==> config.mk <==
export PLATFORM = asap7
export DESIGN_NAME = elm_argmax_classifier_flat
export DESIGN_NICKNAME = d
export VERILOG_FILES = /design/src/rtl/elm_argmax_classifier_if.sv /design/src/rtl/elm_argmax_classifier.sv /design/src/flat_wrapper.sv
export SDC_FILE = /design/constraint.sdc
export NUM_CORES = 1
export LEC_CHECK = 0
export BUFFER_PORTS_ARGS = -buffer_cell BUFx4_ASAP7_75t_R
export CAP_MARGIN = 20
export CORE_AREA = 1 1 7 11.6
export CORNER = TC
export DETAILED_ROUTE_END_ITERATION = 12
export DIE_AREA = 0 0 8 12.6
export GPL_TIMING_DRIVEN = 0
export MAX_ROUTING_LAYER = M5
export PLACE_DENSITY_LB_ADDON = 0.08
export SYNTH_ARGS = -nofsm -noshare
export SYNTH_HDL_FRONTEND = slang
export SYNTH_SLANG_ARGS = --single-unit
==> constraint.sdc <==
# times in ps, capacitances in fF
create_clock -name clk -period 440 [get_ports clk]
set_input_delay 66 -clock clk [delete_from_list [all_inputs] [get_ports clk]]
set_output_delay 66 -clock clk [all_outputs]
set_load 10 [all_outputs]
==> src/rtl/elm_argmax_classifier_if.sv <==
// Score stream in, digit-decoder controls out.
// The master drives frames; the slave is the classifier.
interface elm_argmax_classifier_if #(
    parameter int SCORE_W = 16
);
    logic                      start;
    logic                      score_valid;
    logic signed [SCORE_W-1:0] score_data;
    logic                      score_ready;
    logic [3:0]                count_data;
    logic                      en_digit;
    logic                      rst_digit;
    logic                      busy;

    modport master (
        output start,
        output score_valid,
        output score_data,
        input  score_ready,
        input  count_data,
        input  en_digit,
        input  rst_digit,
        input  busy
    );

    modport slave (
        input  start,
        input  score_valid,
        input  score_data,
        output score_ready,
        output count_data,
        output en_digit,
        output rst_digit,
        output busy
    );
endinterface

==> src/rtl/elm_argmax_classifier.sv <==
// Running signed argmax over one frame of ELM output scores.
// Emits the winning class index and the digit-decoder pulses.
module elm_argmax_classifier #(
    parameter int SCORE_W     = 16,
    parameter int NUM_CLASSES = 10
) (
    input  logic                   clk,
    input  logic                   rst,
    elm_argmax_classifier_if.slave bus
);
    typedef enum logic [1:0] {
        IDLE  = 2'd0,
        ACCUM = 2'd1,
        DONE  = 2'd2
    } state_t;

    localparam logic [3:0] LAST = 4'(NUM_CLASSES - 1);

    state_t                    state_q, state_d;
    logic signed [SCORE_W-1:0] max_q, max_d;
    logic [3:0]                idx_q, idx_d;
    logic [3:0]                best_q, best_d;
    logic [3:0]                count_q, count_d;
    logic                      en_digit_q, en_digit_d;
    logic                      rst_digit_q, rst_digit_d;
    logic                      ready_q, ready_d;
    logic                      busy_q, busy_d;

    logic accept;
    logic take;

    assign accept = (state_q == ACCUM) && ready_q
                  && bus.score_valid && !bus.start;
    // First score of a frame always seeds the running maximum.
    assign take = (idx_q == 4'd0) || (bus.score_data > max_q);

    always_comb begin
        state_d     = state_q;
        max_d       = max_q;
        idx_d       = idx_q;
        best_d      = best_q;
        count_d     = count_q;
        en_digit_d  = 1'b0;
        rst_digit_d = 1'b0;
        unique case (state_q)
            IDLE: begin
                if (bus.start) begin
                    state_d     = ACCUM;
                    idx_d       = 4'd0;
                    best_d      = 4'd0;
                    rst_digit_d = 1'b1;
                end
            end
            ACCUM: begin
                if (bus.start) begin
                    idx_d       = 4'd0;
                    best_d      = 4'd0;
                    rst_digit_d = 1'b1;
                end else if (accept) begin
                    if (take) begin
                        max_d  = bus.score_data;
                        best_d = idx_q;
                    end
                    idx_d = idx_q + 4'd1;
                    if (idx_q == LAST) begin
                        state_d    = DONE;
                        en_digit_d = 1'b1;
                        count_d    = take ? idx_q : best_q;
                    end
                end
            end
            DONE: begin
                state_d = IDLE;
                if (bus.start) begin
                    state_d     = ACCUM;
                    idx_d       = 4'd0;
                    best_d      = 4'd0;
                    rst_digit_d = 1'b1;
                end
            end
            default: state_d = IDLE;
        endcase
        ready_d = (state_d == ACCUM);
        busy_d  = (state_d == ACCUM);
    end

    always_ff @(posedge clk or negedge rst) begin
        if (!rst) begin
            state_q     <= IDLE;
            max_q       <= '0;
            idx_q       <= '0;
            best_q      <= '0;
            count_q     <= '0;
            en_digit_q  <= 1'b0;
            rst_digit_q <= 1'b0;
            ready_q     <= 1'b0;
            busy_q      <= 1'b0;
        end else begin
            state_q     <= state_d;
            max_q       <= max_d;
            idx_q       <= idx_d;
            best_q      <= best_d;
            count_q     <= count_d;
            en_digit_q  <= en_digit_d;
            rst_digit_q <= rst_digit_d;
            ready_q     <= ready_d;
            busy_q      <= busy_d;
        end
    end

    assign bus.score_ready = ready_q;
    assign bus.count_data  = count_q;
    assign bus.en_digit    = en_digit_q;
    assign bus.rst_digit   = rst_digit_q;
    assign bus.busy        = busy_q;
endmodule

==> src/flat_wrapper.sv <==
// flat-port wrapper written by rule: the top's interface ports become plain ports
module elm_argmax_classifier_flat 
#(
    parameter int SCORE_W     = 16,
    parameter int NUM_CLASSES = 10
)
  (clk, rst, bus_start, bus_score_valid, bus_score_data, bus_score_ready, bus_count_data, bus_en_digit, bus_rst_digit, bus_busy);
  elm_argmax_classifier_if #(.SCORE_W(SCORE_W)) bus_i ();
  input  logic clk;
  input  logic rst;
  input wire logic [$bits(bus_i.start)-1:0] bus_start;
  input wire logic [$bits(bus_i.score_valid)-1:0] bus_score_valid;
  input wire logic [$bits(bus_i.score_data)-1:0] bus_score_data;
  output wire logic [$bits(bus_i.score_ready)-1:0] bus_score_ready;
  output wire logic [$bits(bus_i.count_data)-1:0] bus_count_data;
  output wire logic [$bits(bus_i.en_digit)-1:0] bus_en_digit;
  output wire logic [$bits(bus_i.rst_digit)-1:0] bus_rst_digit;
  output wire logic [$bits(bus_i.busy)-1:0] bus_busy;
  assign bus_i.start = bus_start;
  assign bus_i.score_valid = bus_score_valid;
  assign bus_i.score_data = bus_score_data;
  assign bus_score_ready = bus_i.score_ready;
  assign bus_count_data = bus_i.count_data;
  assign bus_en_digit = bus_i.en_digit;
  assign bus_rst_digit = bus_i.rst_digit;
  assign bus_busy = bus_i.busy;
  elm_argmax_classifier #(.SCORE_W(SCORE_W), .NUM_CLASSES(NUM_CLASSES)) u_core (.clk(clk), .rst(rst), .bus(bus_i));
endmodule
==> results.toml, run 1 <==
[power]
power_per_cell_area_nw_per_um2 = 7290
leakage_uw = 0.0229
p_sw_uw = 89.7
p_sw_share_pct = 36.4
power.ir.vdd_worst_mv = 1.44
share_seq_of_total_power_pct = 42.0
power.combinational.fraction_pct = 36.4
p_clk_share_pct = 21.6
p_int_uw = 157

[clocking]
cts_made_buffers = 5
cts.repair.resized = 0
cts_hold_repair.buffers = 0
clkLatencyLatePin_ps = 51
cts.sinks = 31
postCtsSetupRepairBufs = 0
h-tree-depth = 2
path_clk_slew_ps = 30
cts_tree = "built"
cts-root-to-sink-buffers = 2
clk_root_buffer_cell = "BUFx2_ASAP7_75t_R"

[synthesis]
synth-seq-area-share_pct = 43.8
synth.largest_area_cell = "DFFASRHQNx1_ASAP7_75t_R"
adder_cell_share_of_the_synthesized_area_pct = 1.47
yosys.cell_count.top_type = "DFFASRHQNx1_ASAP7_75t_R"
synth_compound_gate_area_share_pct = 22.1
netlist-cell-type-count = 34
largest_family_of_logic_cells_by_synthesized_area = "compound AO/OA/AOI/OAI gates"
postSynthAreaPerCell_um2 = 0.155
synthesized_cell_area_um2 = 26.8
synth_cells = 173
yosys_register_bits = 31
synth_simple_gate_area_share_pct = 19.1
post-synth-top-area-fraction_pct = 43.8
synth_xor_xnor_area_share_pct = 7.99
total_number_of_yosys_warnings = 1
synth_area_leaders = "DFFASRHQNx1_ASAP7_75t_R, OAI22x1_ASAP7_75t_R, NAND2x1_ASAP7_75t_R"
post_synth_most_frequent_cells = "DFFASRHQNx1_ASAP7_75t_R, NAND2x1_ASAP7_75t_R, OAI22x1_ASAP7_75t_R"
most_frequently_used_flop_master_after_synthesis = "DFFASRHQNx1_ASAP7_75t_R"
synth-async-reset-ratio_pct = 100

[timing]
max_clock_freq_mhz = 2670
finalSetupViolCount = 0
worst_clock_skew_ps = 4.91
final.hold.worst_slack_ps = 21.0
fin_crit_ps = 374
tns_ps = 0
tightest_slew_ps = 80.6
post-route-period-util_pct = 85.0
finalMaxSlewViolations = 0
grt_setup_unrepaired = "no"
maxSlewHeadroom_pct = 74.8
hold_viol = 0

[worst_setup_path]
maximum_fanout_along_the_worst_path = 10
worst-r2r-cell-count = 8
worst_setup_ep_type = "flop"
cp_data_required_time_ps = 470
worst-r2r-setup-slack_ps = 66
arrival_ps = 404
worst_setup_path_start_kind = "flop"
worst-setup-path-type = "reg2reg"

[placement]
dpl.hpwl_um = 382
place_congestion = 0.534
portBuffers = 27
dp_cells = 306

[die]
num_io_pins = 28
die_y_um = 12.6
dieWidth_um = 8
floorplan.die_area_um2 = 101
initial_core_utilization_pct = 44.0
core_region_area_um2 = 60.9
site_row_count = 38

[layout]
drive_above_1_share_pct = 34.5
final_cell_count_no_fill = 314
finalNetCount = 257
antenna-diode-count = 0
syn_to_final_growth_pct = 26.1

[route]
wl_per_cell_um = 1.54
detail_route.wirelength.m2_um = 150
detailroute.via_count = 1799
detail_route.vias_per_cell = 5.73
detail_route.first_pass.iterations = 3
detailroute.wirelength.m4_um = 27
route.m3.wl_um = 288
routed_wirelength_um = 485
antenna_violating_nets_post_route = 0
detail_route.drc_violations = 0
drt-initial-drc-count = 71

[grt]
grt_pass1_vias = 1743
overflow = 0
largest_net_degree_at_the_start_of_global_routing = 32
grt_usage_pct = 8.08
first_pass_grt_wire_length_um = 799

[outcome]
status = "complete, no violations"

[min_path]
timing.hold.worst.class = "in2async"

[flow_run]
drv.max_cap_violation_count = 0
metal layers:
metal | global-route usage (%) | share of wire, % | vias to the layer above
M1 | - | - | 695
M2 | 10.1 | 31 | 1006
M3 | 15.0 | 59 | 74
M4 | 2.05 | 5.6 | 24
M5 | 2.62 | 3.7 | 0
M6 | - | 0 | 0
M7 | - | 0 | -
worst max-delay path: stages (launching register included):
cell,delay (ps)
DFFASRHQNx1_ASAP7_75t_R,76
XOR2x2_ASAP7_75t_R,41
AND4x1_ASAP7_75t_R,28
AND5x1_ASAP7_75t_R,48
AND3x1_ASAP7_75t_R,28
OA21x2_ASAP7_75t_R,35
NOR2x2_ASAP7_75t_R,29
BUFx3_ASAP7_75t_R,41
OAI22x1_ASAP7_75t_R,21
final cells by class:
type	instances	area [um^2]
inverter	16	0.700
fill	334	27.1
buffer	6	0.714
sequential	31	11.8
tie	31	1.36
multi-input combinational	119	13.6
timing repair buffer	27	2.76
tap	76	2.22
clock buffer	8	0.714
metrics by stage:
stage	setup WS, ps	utilization, %	power (uW)	area, um^2
global route	57.2	55.5	255	33.8
detailed placement	53.0	54.3	196	33.1
CTS	64.9	55.5	248	33.8
global placement	52.6	54.3	196	33.1
finish	66.0	55.5	247	33.8
floorplan	93.1	-	178	28.1
placed cells by master, fill, tap and decap left out, types with 5 or more instances in the layout:
| cell type | Yosys | final |
|---|---|---|
| OAI22x1_ASAP7_75t_R | 18 | 18 |
| OR2x2_ASAP7_75t_R | 8 | 8 |
| AND2x2_ASAP7_75t_R | 6 | 6 |
| BUFx2_ASAP7_75t_R | 3 | 10 |
| BUFx4_ASAP7_75t_R | 0 | 27 |
| OA21x2_ASAP7_75t_R | 7 | 7 |
| DFFASRHQNx1_ASAP7_75t_R | 31 | 31 |
| TIEHIx1_ASAP7_75t_R | 1 | 31 |
| INVx1_ASAP7_75t_R | 16 | 16 |
| NAND2x1_ASAP7_75t_R | 19 | 19 |
| AO21x1_ASAP7_75t_R | 6 | 6 |
| XOR2x2_ASAP7_75t_R | 5 | 5 |
| NOR2x1_ASAP7_75t_R | 5 | 5 |
logic make-up (layout without fill, tap and decap cells):
logic type	after synthesis	in the layout
AO/OA/AOI/OAI	47	47
XOR/XNOR	13	13
adder cells (fa/ha/maj)	3	3
buffers and inverters	22	57
flip-flops	31	31
other	1	31
AND/OR/NAND/NOR	56	56
path summary, 6_finish.rpt:
| check | startpoint | end |
|---|---|---|
| min in group clk | bus_score_data[6] | u_core.max_q[6] |
| setup reg to reg | u_core.max_q[9] | u_core.max_q[1] |
| max in group asynchronous | rst | u_core.max_q[2] |
| hold / removal | rst | u_core.max_q[7] |
| hold reg to reg | u_core.bus.count_data[1] | u_core.bus.count_data[1] |
| setup / recovery | u_core.max_q[9] | u_core.max_q[1] |
flip-flops by register name, summed over array words and instances (netlist names):
| signal | cells |
|---|---|
| u_core.bus.rst_digit | 1 |
| u_core.bus.count_data | 4 |
| u_core.bus.en_digit | 1 |
| u_core.best_q | 4 |
| u_core.idx_q | 4 |
| u_core.bus.score_ready | 1 |
| u_core.max_q | 16 |
power by group through the flow:
stage / Clock [uW] / Combinational (uW) / Sequential (uW)
global route: 56.5 / 94.0 / 105
floorplan: 0 / 74.5 / 104
finish: 53.2 / 89.8 / 104
detailed placement: 0 / 90.1 / 106
global placement: 0 / 90.2 / 106
CTS: 54.1 / 90.4 / 104
Power figures use the tool's default switching activity.
==> run 2, diff against run 1 <==
==> constraint.sdc (replaced) <==
# times in ps, capacitances in fF
create_clock -name clk -period 330 [get_ports clk]
set_input_delay 49.5 -clock clk [delete_from_list [all_inputs] [get_ports clk]]
set_output_delay 49.5 -clock clk [all_outputs]
set_load 10 [all_outputs]
==> run 2 against run 1 <==
Against the previous run:
- the flow now finishes with violations (setup timing)
- sequential power increased by 32%
- combinational power up 63%
- count of clock-buffer cells in the layout unchanged
- critical endpoint is now u_core.max_q[5]
==> results.toml, run 2 (synthesis gave the netlist of run 1 again) <==
[layout]
final.fill_count = 360
leading_cell_types_in_the_layout_fill_and_taps_excluded = "DFFASRHQNx1_ASAP7_75t_R, TIEHIx1_ASAP7_75t_R, BUFx4_ASAP7_75t_R"
layout.core_utilization_pct = 58.2
drive_above_1_share_pct = 38.0
syn_to_final_growth_pct = 32.2
area_of_combinational_cells_with_multiple_inputs_um2 = 13.8
regMostFlops = "u_core.max_q"
design_area_um2 = 35.5
finalNetCount = 269
antenna-diode-count = 0
largest_register_ffs = 16
final-seq-area_um2 = 11.8

[clocking]
h-tree-depth = 2
cts.sinks = 31
cts_tree = "built"
cts_made_buffers = 5
cts-root-to-sink-buffers = 2
path_clk_slew_ps = 29
clk_root_buffer_cell = "BUFx2_ASAP7_75t_R"
cts_hold_repair.buffers = 0
clkLatencyLatePin_ps = 51

[placement]
place_congestion = 0.521
portBuffers = 27
dpl.hpwl_um = 400
placedInstanceArea_um2 = 33.1

[timing]
post-route-period-util_pct = 104
tightest_slew_ps = 76.2
maxSlewHeadroom_pct = 76.2
layout_setup_ws_ps = -11.7
grt_setup_unrepaired = "yes"
hold_viol = 0
finalMaxSlewViolations = 0
worst_clock_skew_ps = 3.85
fin_crit_ps = 342
max_clock_freq_mhz = 2930
finalSetupViolCount = 21

[flow_run]
drv.max_cap_violation_count = 0

[grt]
first_pass_grt_wire_length_um = 862
grt_usage_pct = 8.83
overflow = 0
grt_pass1_vias = 1844
largest_net_degree_at_the_start_of_global_routing = 32

[die]
dieWidth_um = 8
num_io_pins = 28
floorplan.die_area_um2 = 101
core_region_area_um2 = 60.9
die_y_um = 12.6
initial_core_utilization_pct = 44.0
site_row_count = 38

[power]
power_per_cell_area_nw_per_um2 = 10100
share_seq_of_total_power_pct = 38.3
power.combinational.fraction_pct = 40.7
leakage_uw = 0.0253
p_clk_share_pct = 21.0
p_int_uw = 232
power.ir.vdd_worst_mv = 1.78
p_sw_share_pct = 35.1
total_power_uw = 358
p_sw_uw = 126

[worst_setup_path]
maximum_fanout_along_the_worst_path = 8
worst_setup_ep_type = "flop"
cpPeakStageDelay_ps = 72
worst-setup-path-type = "reg2reg"
cp_slowest_cell = "DFFASRHQNx1_ASAP7_75t_R"
timing.critical_path.max_delay_family = "compound AO/OA/AOI/OAI gates"
timing.critical_path.cells = "AO22x1 -> OA211x2 -> OA211x2 -> OR4x1 -> OA21x2 -> OA21x2 -> BUFx6f -> BUFx12f -> OAI22x1"
worst_setup_path_start_kind = "flop"
arrival_ps = 373
cp_data_required_time_ps = 362
timing.critical_path.buf_inv = 2

[route]
drt-initial-drc-count = 26
detailroute.via_count = 1815
detail_route.first_pass.iterations = 3
antenna_violating_nets_post_route = 0
wl_per_cell_um = 1.59
detail_route.drc_violations = 0
routed_wirelength_um = 517
detail_route.vias_per_cell = 5.57

[outcome]
failed_checks = "setup timing"
status = "complete, but fails checks"

[min_path]
timing.hold.worst.class = "in2async"
run 2: changes by cell type in the layout (fill, tap and decap cells not counted), sizes merged:
| cell | delta |
|---|---|
| BUF | +12 |
run 2: final cells by class:
| class | count | share of cell area (%) |
|---|---|---|
| Sequential cell | 31 | 33.1 |
| Tie cell | 31 | 3.82 |
| Multi-Input combinational cell | 119 | 38.9 |
| Tap cell | 76 | 6.25 |
| Clock buffer | 8 | 2.22 |
| Timing Repair Buffer | 39 | 11.6 |
| Inverter | 16 | 1.97 |
| Buffer | 6 | 2.18 |
run 2: routing by layer:
metal	global-route usage (%)	vias to the layer above	wire length, um
M1	-	719	-
M2	11.7	1004	165
M3	15.9	67	302
M4	1.89	25	26
M5	3.08	0	22
M6	-	0	0
M7	-	-	0
run 2: through the flow:
stage / hold WS (ps) / TNS (ps) / worst slack, ps / instances
2_1_floorplan: 28.3 / -138 / -13.9 / 203
3_3_place_gp: 56.5 / -396 / -35.0 / 306
3_5_place_dp: 57.0 / -403 / -36.1 / 306
4_1_cts: 4.51 / -219 / -17.1 / 322
5_1_grt: 1.25 / -264 / -19.0 / 326
6_report: 5.92 / -128 / -11.7 / 326
run 2: final timing paths:
path | startpoint | endpoint | slack, ps | cells after the start
min in group clk | bus_score_data[6] | u_core.max_q[6] | 27 | 3
max | u_core.max_q[7] | u_core.max_q[5] | -12 | 9
max in group asynchronous | rst | u_core.max_q[1] | 298 | 1
min | rst | u_core.max_q[10] | 6 | 1
min reg2reg | u_core.bus.count_data[1] | u_core.bus.count_data[1] | 55 | 1
max reg2reg | u_core.max_q[7] | u_core.max_q[5] | -12 | 9
run 2: power groups by stage:
stage | logic, uW | registers (uW) | clock network, uW
after CTS | 140 | 138 | 77.0
after detailed placement | 121 | 142 | 0
final | 146 | 137 | 75.1
after global routing | 152 | 139 | 80.7
after global placement | 121 | 141 | 0
after floorplan | 99.8 | 138 | 0
run 2: what timing repair did:
| item | CTS | global route |
|---|---|---|
| pin swaps | 10 | 8 |
| setup buffers | 7 | 4 |
| resized for setup | 7 | 0 |
| setup endpoints to repair | 16 | 23 |
| gates cloned | 1 | 0 |
run 2: worst reg2reg max path, delay by kind of cell (launching register included):
kind / cells / stage delay [ps]
buf+inv: 2 / 45
flops: 1 / 72
simple gates: 1 / 34
compound gates: 6 / 172
==> run 3, diff against run 2 <==
--- a/config.mk
+++ b/config.mk
@@ -7,13 +7,16 @@
 export LEC_CHECK = 0
 export BUFFER_PORTS_ARGS = -buffer_cell BUFx4_ASAP7_75t_R
 export CAP_MARGIN = 20
-export CORE_AREA = 1 1 7 11.6
+export CELL_PAD_IN_SITES_DETAIL_PLACEMENT = 1
+export CELL_PAD_IN_SITES_GLOBAL_PLACEMENT = 1
+export CORE_AREA = 1 1 7.2 11.9
 export CORNER = TC
 export DETAILED_ROUTE_END_ITERATION = 12
-export DIE_AREA = 0 0 8 12.6
+export DIE_AREA = 0 0 8.2 12.9
 export GPL_TIMING_DRIVEN = 0
 export MAX_ROUTING_LAYER = M5
 export PLACE_DENSITY_LB_ADDON = 0.08
+export SETUP_SLACK_MARGIN = 5.0
 export SYNTH_ARGS = -nofsm -noshare
 export SYNTH_HDL_FRONTEND = slang
 export SYNTH_SLANG_ARGS = --single-unit
==> run 3 against run 2 <==
Against the previous run:
- the flow still finishes with violations (setup timing)
- clock power grew 16%
- hold slack got worse by 0.64 ps
- count of clock-buffer cells in the layout decreased by 1
- flip-flop and latch count is the same
- critical endpoint unchanged
- largest power group unchanged
==> results.toml, run 3 (synthesis gave the netlist of run 1 again) <==
[outcome]
status = "complete, but fails checks"
failed_checks = "setup timing"

[route]
routed_wirelength_um = 591
detail_route.vias_per_cell = 5.74
detailroute.via_count = 1899
antenna_violating_nets_post_route = 0
detail_route.drc_violations = 0
detail_route.first_pass.iterations = 3
wl_per_cell_um = 1.79
drt-initial-drc-count = 19

[timing]
hold_viol = 0
maxSlewHeadroom_pct = 74.9
final.hold.worst_slack_ps = 5.27
finalSetupViolCount = 13
fin_crit_ps = 338
grt_setup_unrepaired = "yes"
finalMaxSlewViolations = 0
tightest_slew_ps = 80.3
layout_setup_ws_ps = -7.85
post-route-period-util_pct = 102
max_clock_freq_mhz = 2960
worst_clock_skew_ps = 4.06

[layout]
layout_commonest_cell = "BUFx4_ASAP7_75t_R"
layout.core_utilization_pct = 53.7
leading_cell_types_in_the_layout_fill_and_taps_excluded = "BUFx4_ASAP7_75t_R, DFFASRHQNx1_ASAP7_75t_R, TIEHIx1_ASAP7_75t_R"
drive_above_1_share_pct = 37.8
final_cell_count_no_fill = 331
finalNetCount = 271
antenna-diode-count = 0
regMostFlops = "u_core.max_q"
largest_register_ffs = 16
syn_to_final_growth_pct = 33.1

[worst_setup_path]
arrival_ps = 374
worst_setup_ep_type = "flop"
maximum_fanout_along_the_worst_path = 8
worst_setup_path_start_kind = "flop"
worst-setup-path-type = "reg2reg"
cp_data_required_time_ps = 366

[die]
initial_core_utilization_pct = 40.3
floorplan.die_area_um2 = 106
core_region_area_um2 = 66.5
num_io_pins = 28
die_y_um = 12.9
dieWidth_um = 8.20
site_row_count = 40

[clocking]
clkLatencyLatePin_ps = 55
cts_hold_repair.buffers = 0
cts_made_buffers = 5
clk_root_buffer_cell = "BUFx4_ASAP7_75t_R"
cts-root-to-sink-buffers = 2
cts_tree = "built"
path_clk_slew_ps = 19
cts.sinks = 31
h-tree-depth = 2

[placement]
dpl.hpwl_um = 446
portBuffers = 27
dp_cells = 310
place_congestion = 0.529

[power]
power.ir.vdd_worst_mv = 1.96
power_per_cell_area_nw_per_um2 = 10500
leakage_uw = 0.0257

[flow_run]
drv.max_cap_violation_count = 0

[grt]
overflow = 0
first_pass_grt_wire_length_um = 983
largest_net_degree_at_the_start_of_global_routing = 32
grt_usage_pct = 9.83
grt_pass1_vias = 2011

[min_path]
timing.hold.worst.class = "in2async"
==> run 3: layout make-up <==
cell class / count / area (um^2)
fillers: 474 / 30.8
multi-input cells: 119 / 13.6
flip-flops and latches: 31 / 11.8
repair buffers: 41 / 4.27
well taps: 80 / 2.33
tie cells: 31 / 1.36
clock buffers: 7 / 0.889
plain buffers: 6 / 0.773
inverters: 16 / 0.700
==> run 3: repair_timing <==
item | in CTS | in global routing
pin swaps | 16 | 6
resized for setup | 6 | 0
setup buffers | 12 | 1
gates cloned | 1 | 0
endpoints found under the setup margin | 17 | 23
==> run 3: per-stage QoR <==
| step | setup TNS [ps] | cell area (um^2) | total power (uW) | worst slack (ps) |
|---|---|---|---|---|
| after global routing | -212 | 35.7 | 389 | -15.7 |
| final | -76.0 | 35.7 | 375 | -7.85 |
| after detailed placement | -393 | 33.2 | 264 | -35.8 |
| after floorplan | -138 | 28.2 | 238 | -13.9 |
| after CTS | -90.7 | 35.6 | 376 | -9.62 |
| after global placement | -354 | 33.2 | 261 | -32.3 |
==> run 3: worst max-delay path: stages (launching register included) <==
cell	delay (ps)
DFFASRHQNx1_ASAP7_75t_R	71
AO22x1_ASAP7_75t_R	33
OA211x2_ASAP7_75t_R	35
OA211x2_ASAP7_75t_R	32
OR4x1_ASAP7_75t_R	33
OA21x2_ASAP7_75t_R	29
OA21x2_ASAP7_75t_R	27
BUFx6f_ASAP7_75t_R	23
BUFx12f_ASAP7_75t_R	21
OAI22x1_ASAP7_75t_R	13
==> run 3: power breakdown <==
group          switching [uW]  leakage (uW)  internal [uW]  total [uW]
combinational            68.2        0.0194           83.1         151
sequential               23.4       0.00510            113         137
clock                    36.9       0.00114           50.1        86.9
==> run 3: routing by layer <==
layer	GRT usage [%]	share of wire [%]	vias up	wire length, um
M7	-	0	-	0
M6	-	0	0	0
M5	2.77	3.7	0	22
M4	2.31	4.7	27	28
M3	19.0	62	75	369
M2	11.9	29	1074	171
M1	-	-	723	-
==> run 3: path summary, 6_finish.rpt <==
check | cells past startpoint | endpoint | slack, ps | start
min | 1 | u_core.max_q[7] | 5 | rst
max in group asynchronous | 1 | u_core.idx_q[2] | 298 | rst
min in group clk | 3 | u_core.max_q[2] | 26 | bus_score_data[2]
max reg2reg | 9 | u_core.max_q[5] | -8 | u_core.max_q[8]
max | 9 | u_core.max_q[5] | -8 | u_core.max_q[8]
min reg2reg | 1 | u_core.bus.count_data[1] | 57 | u_core.bus.count_data[1]
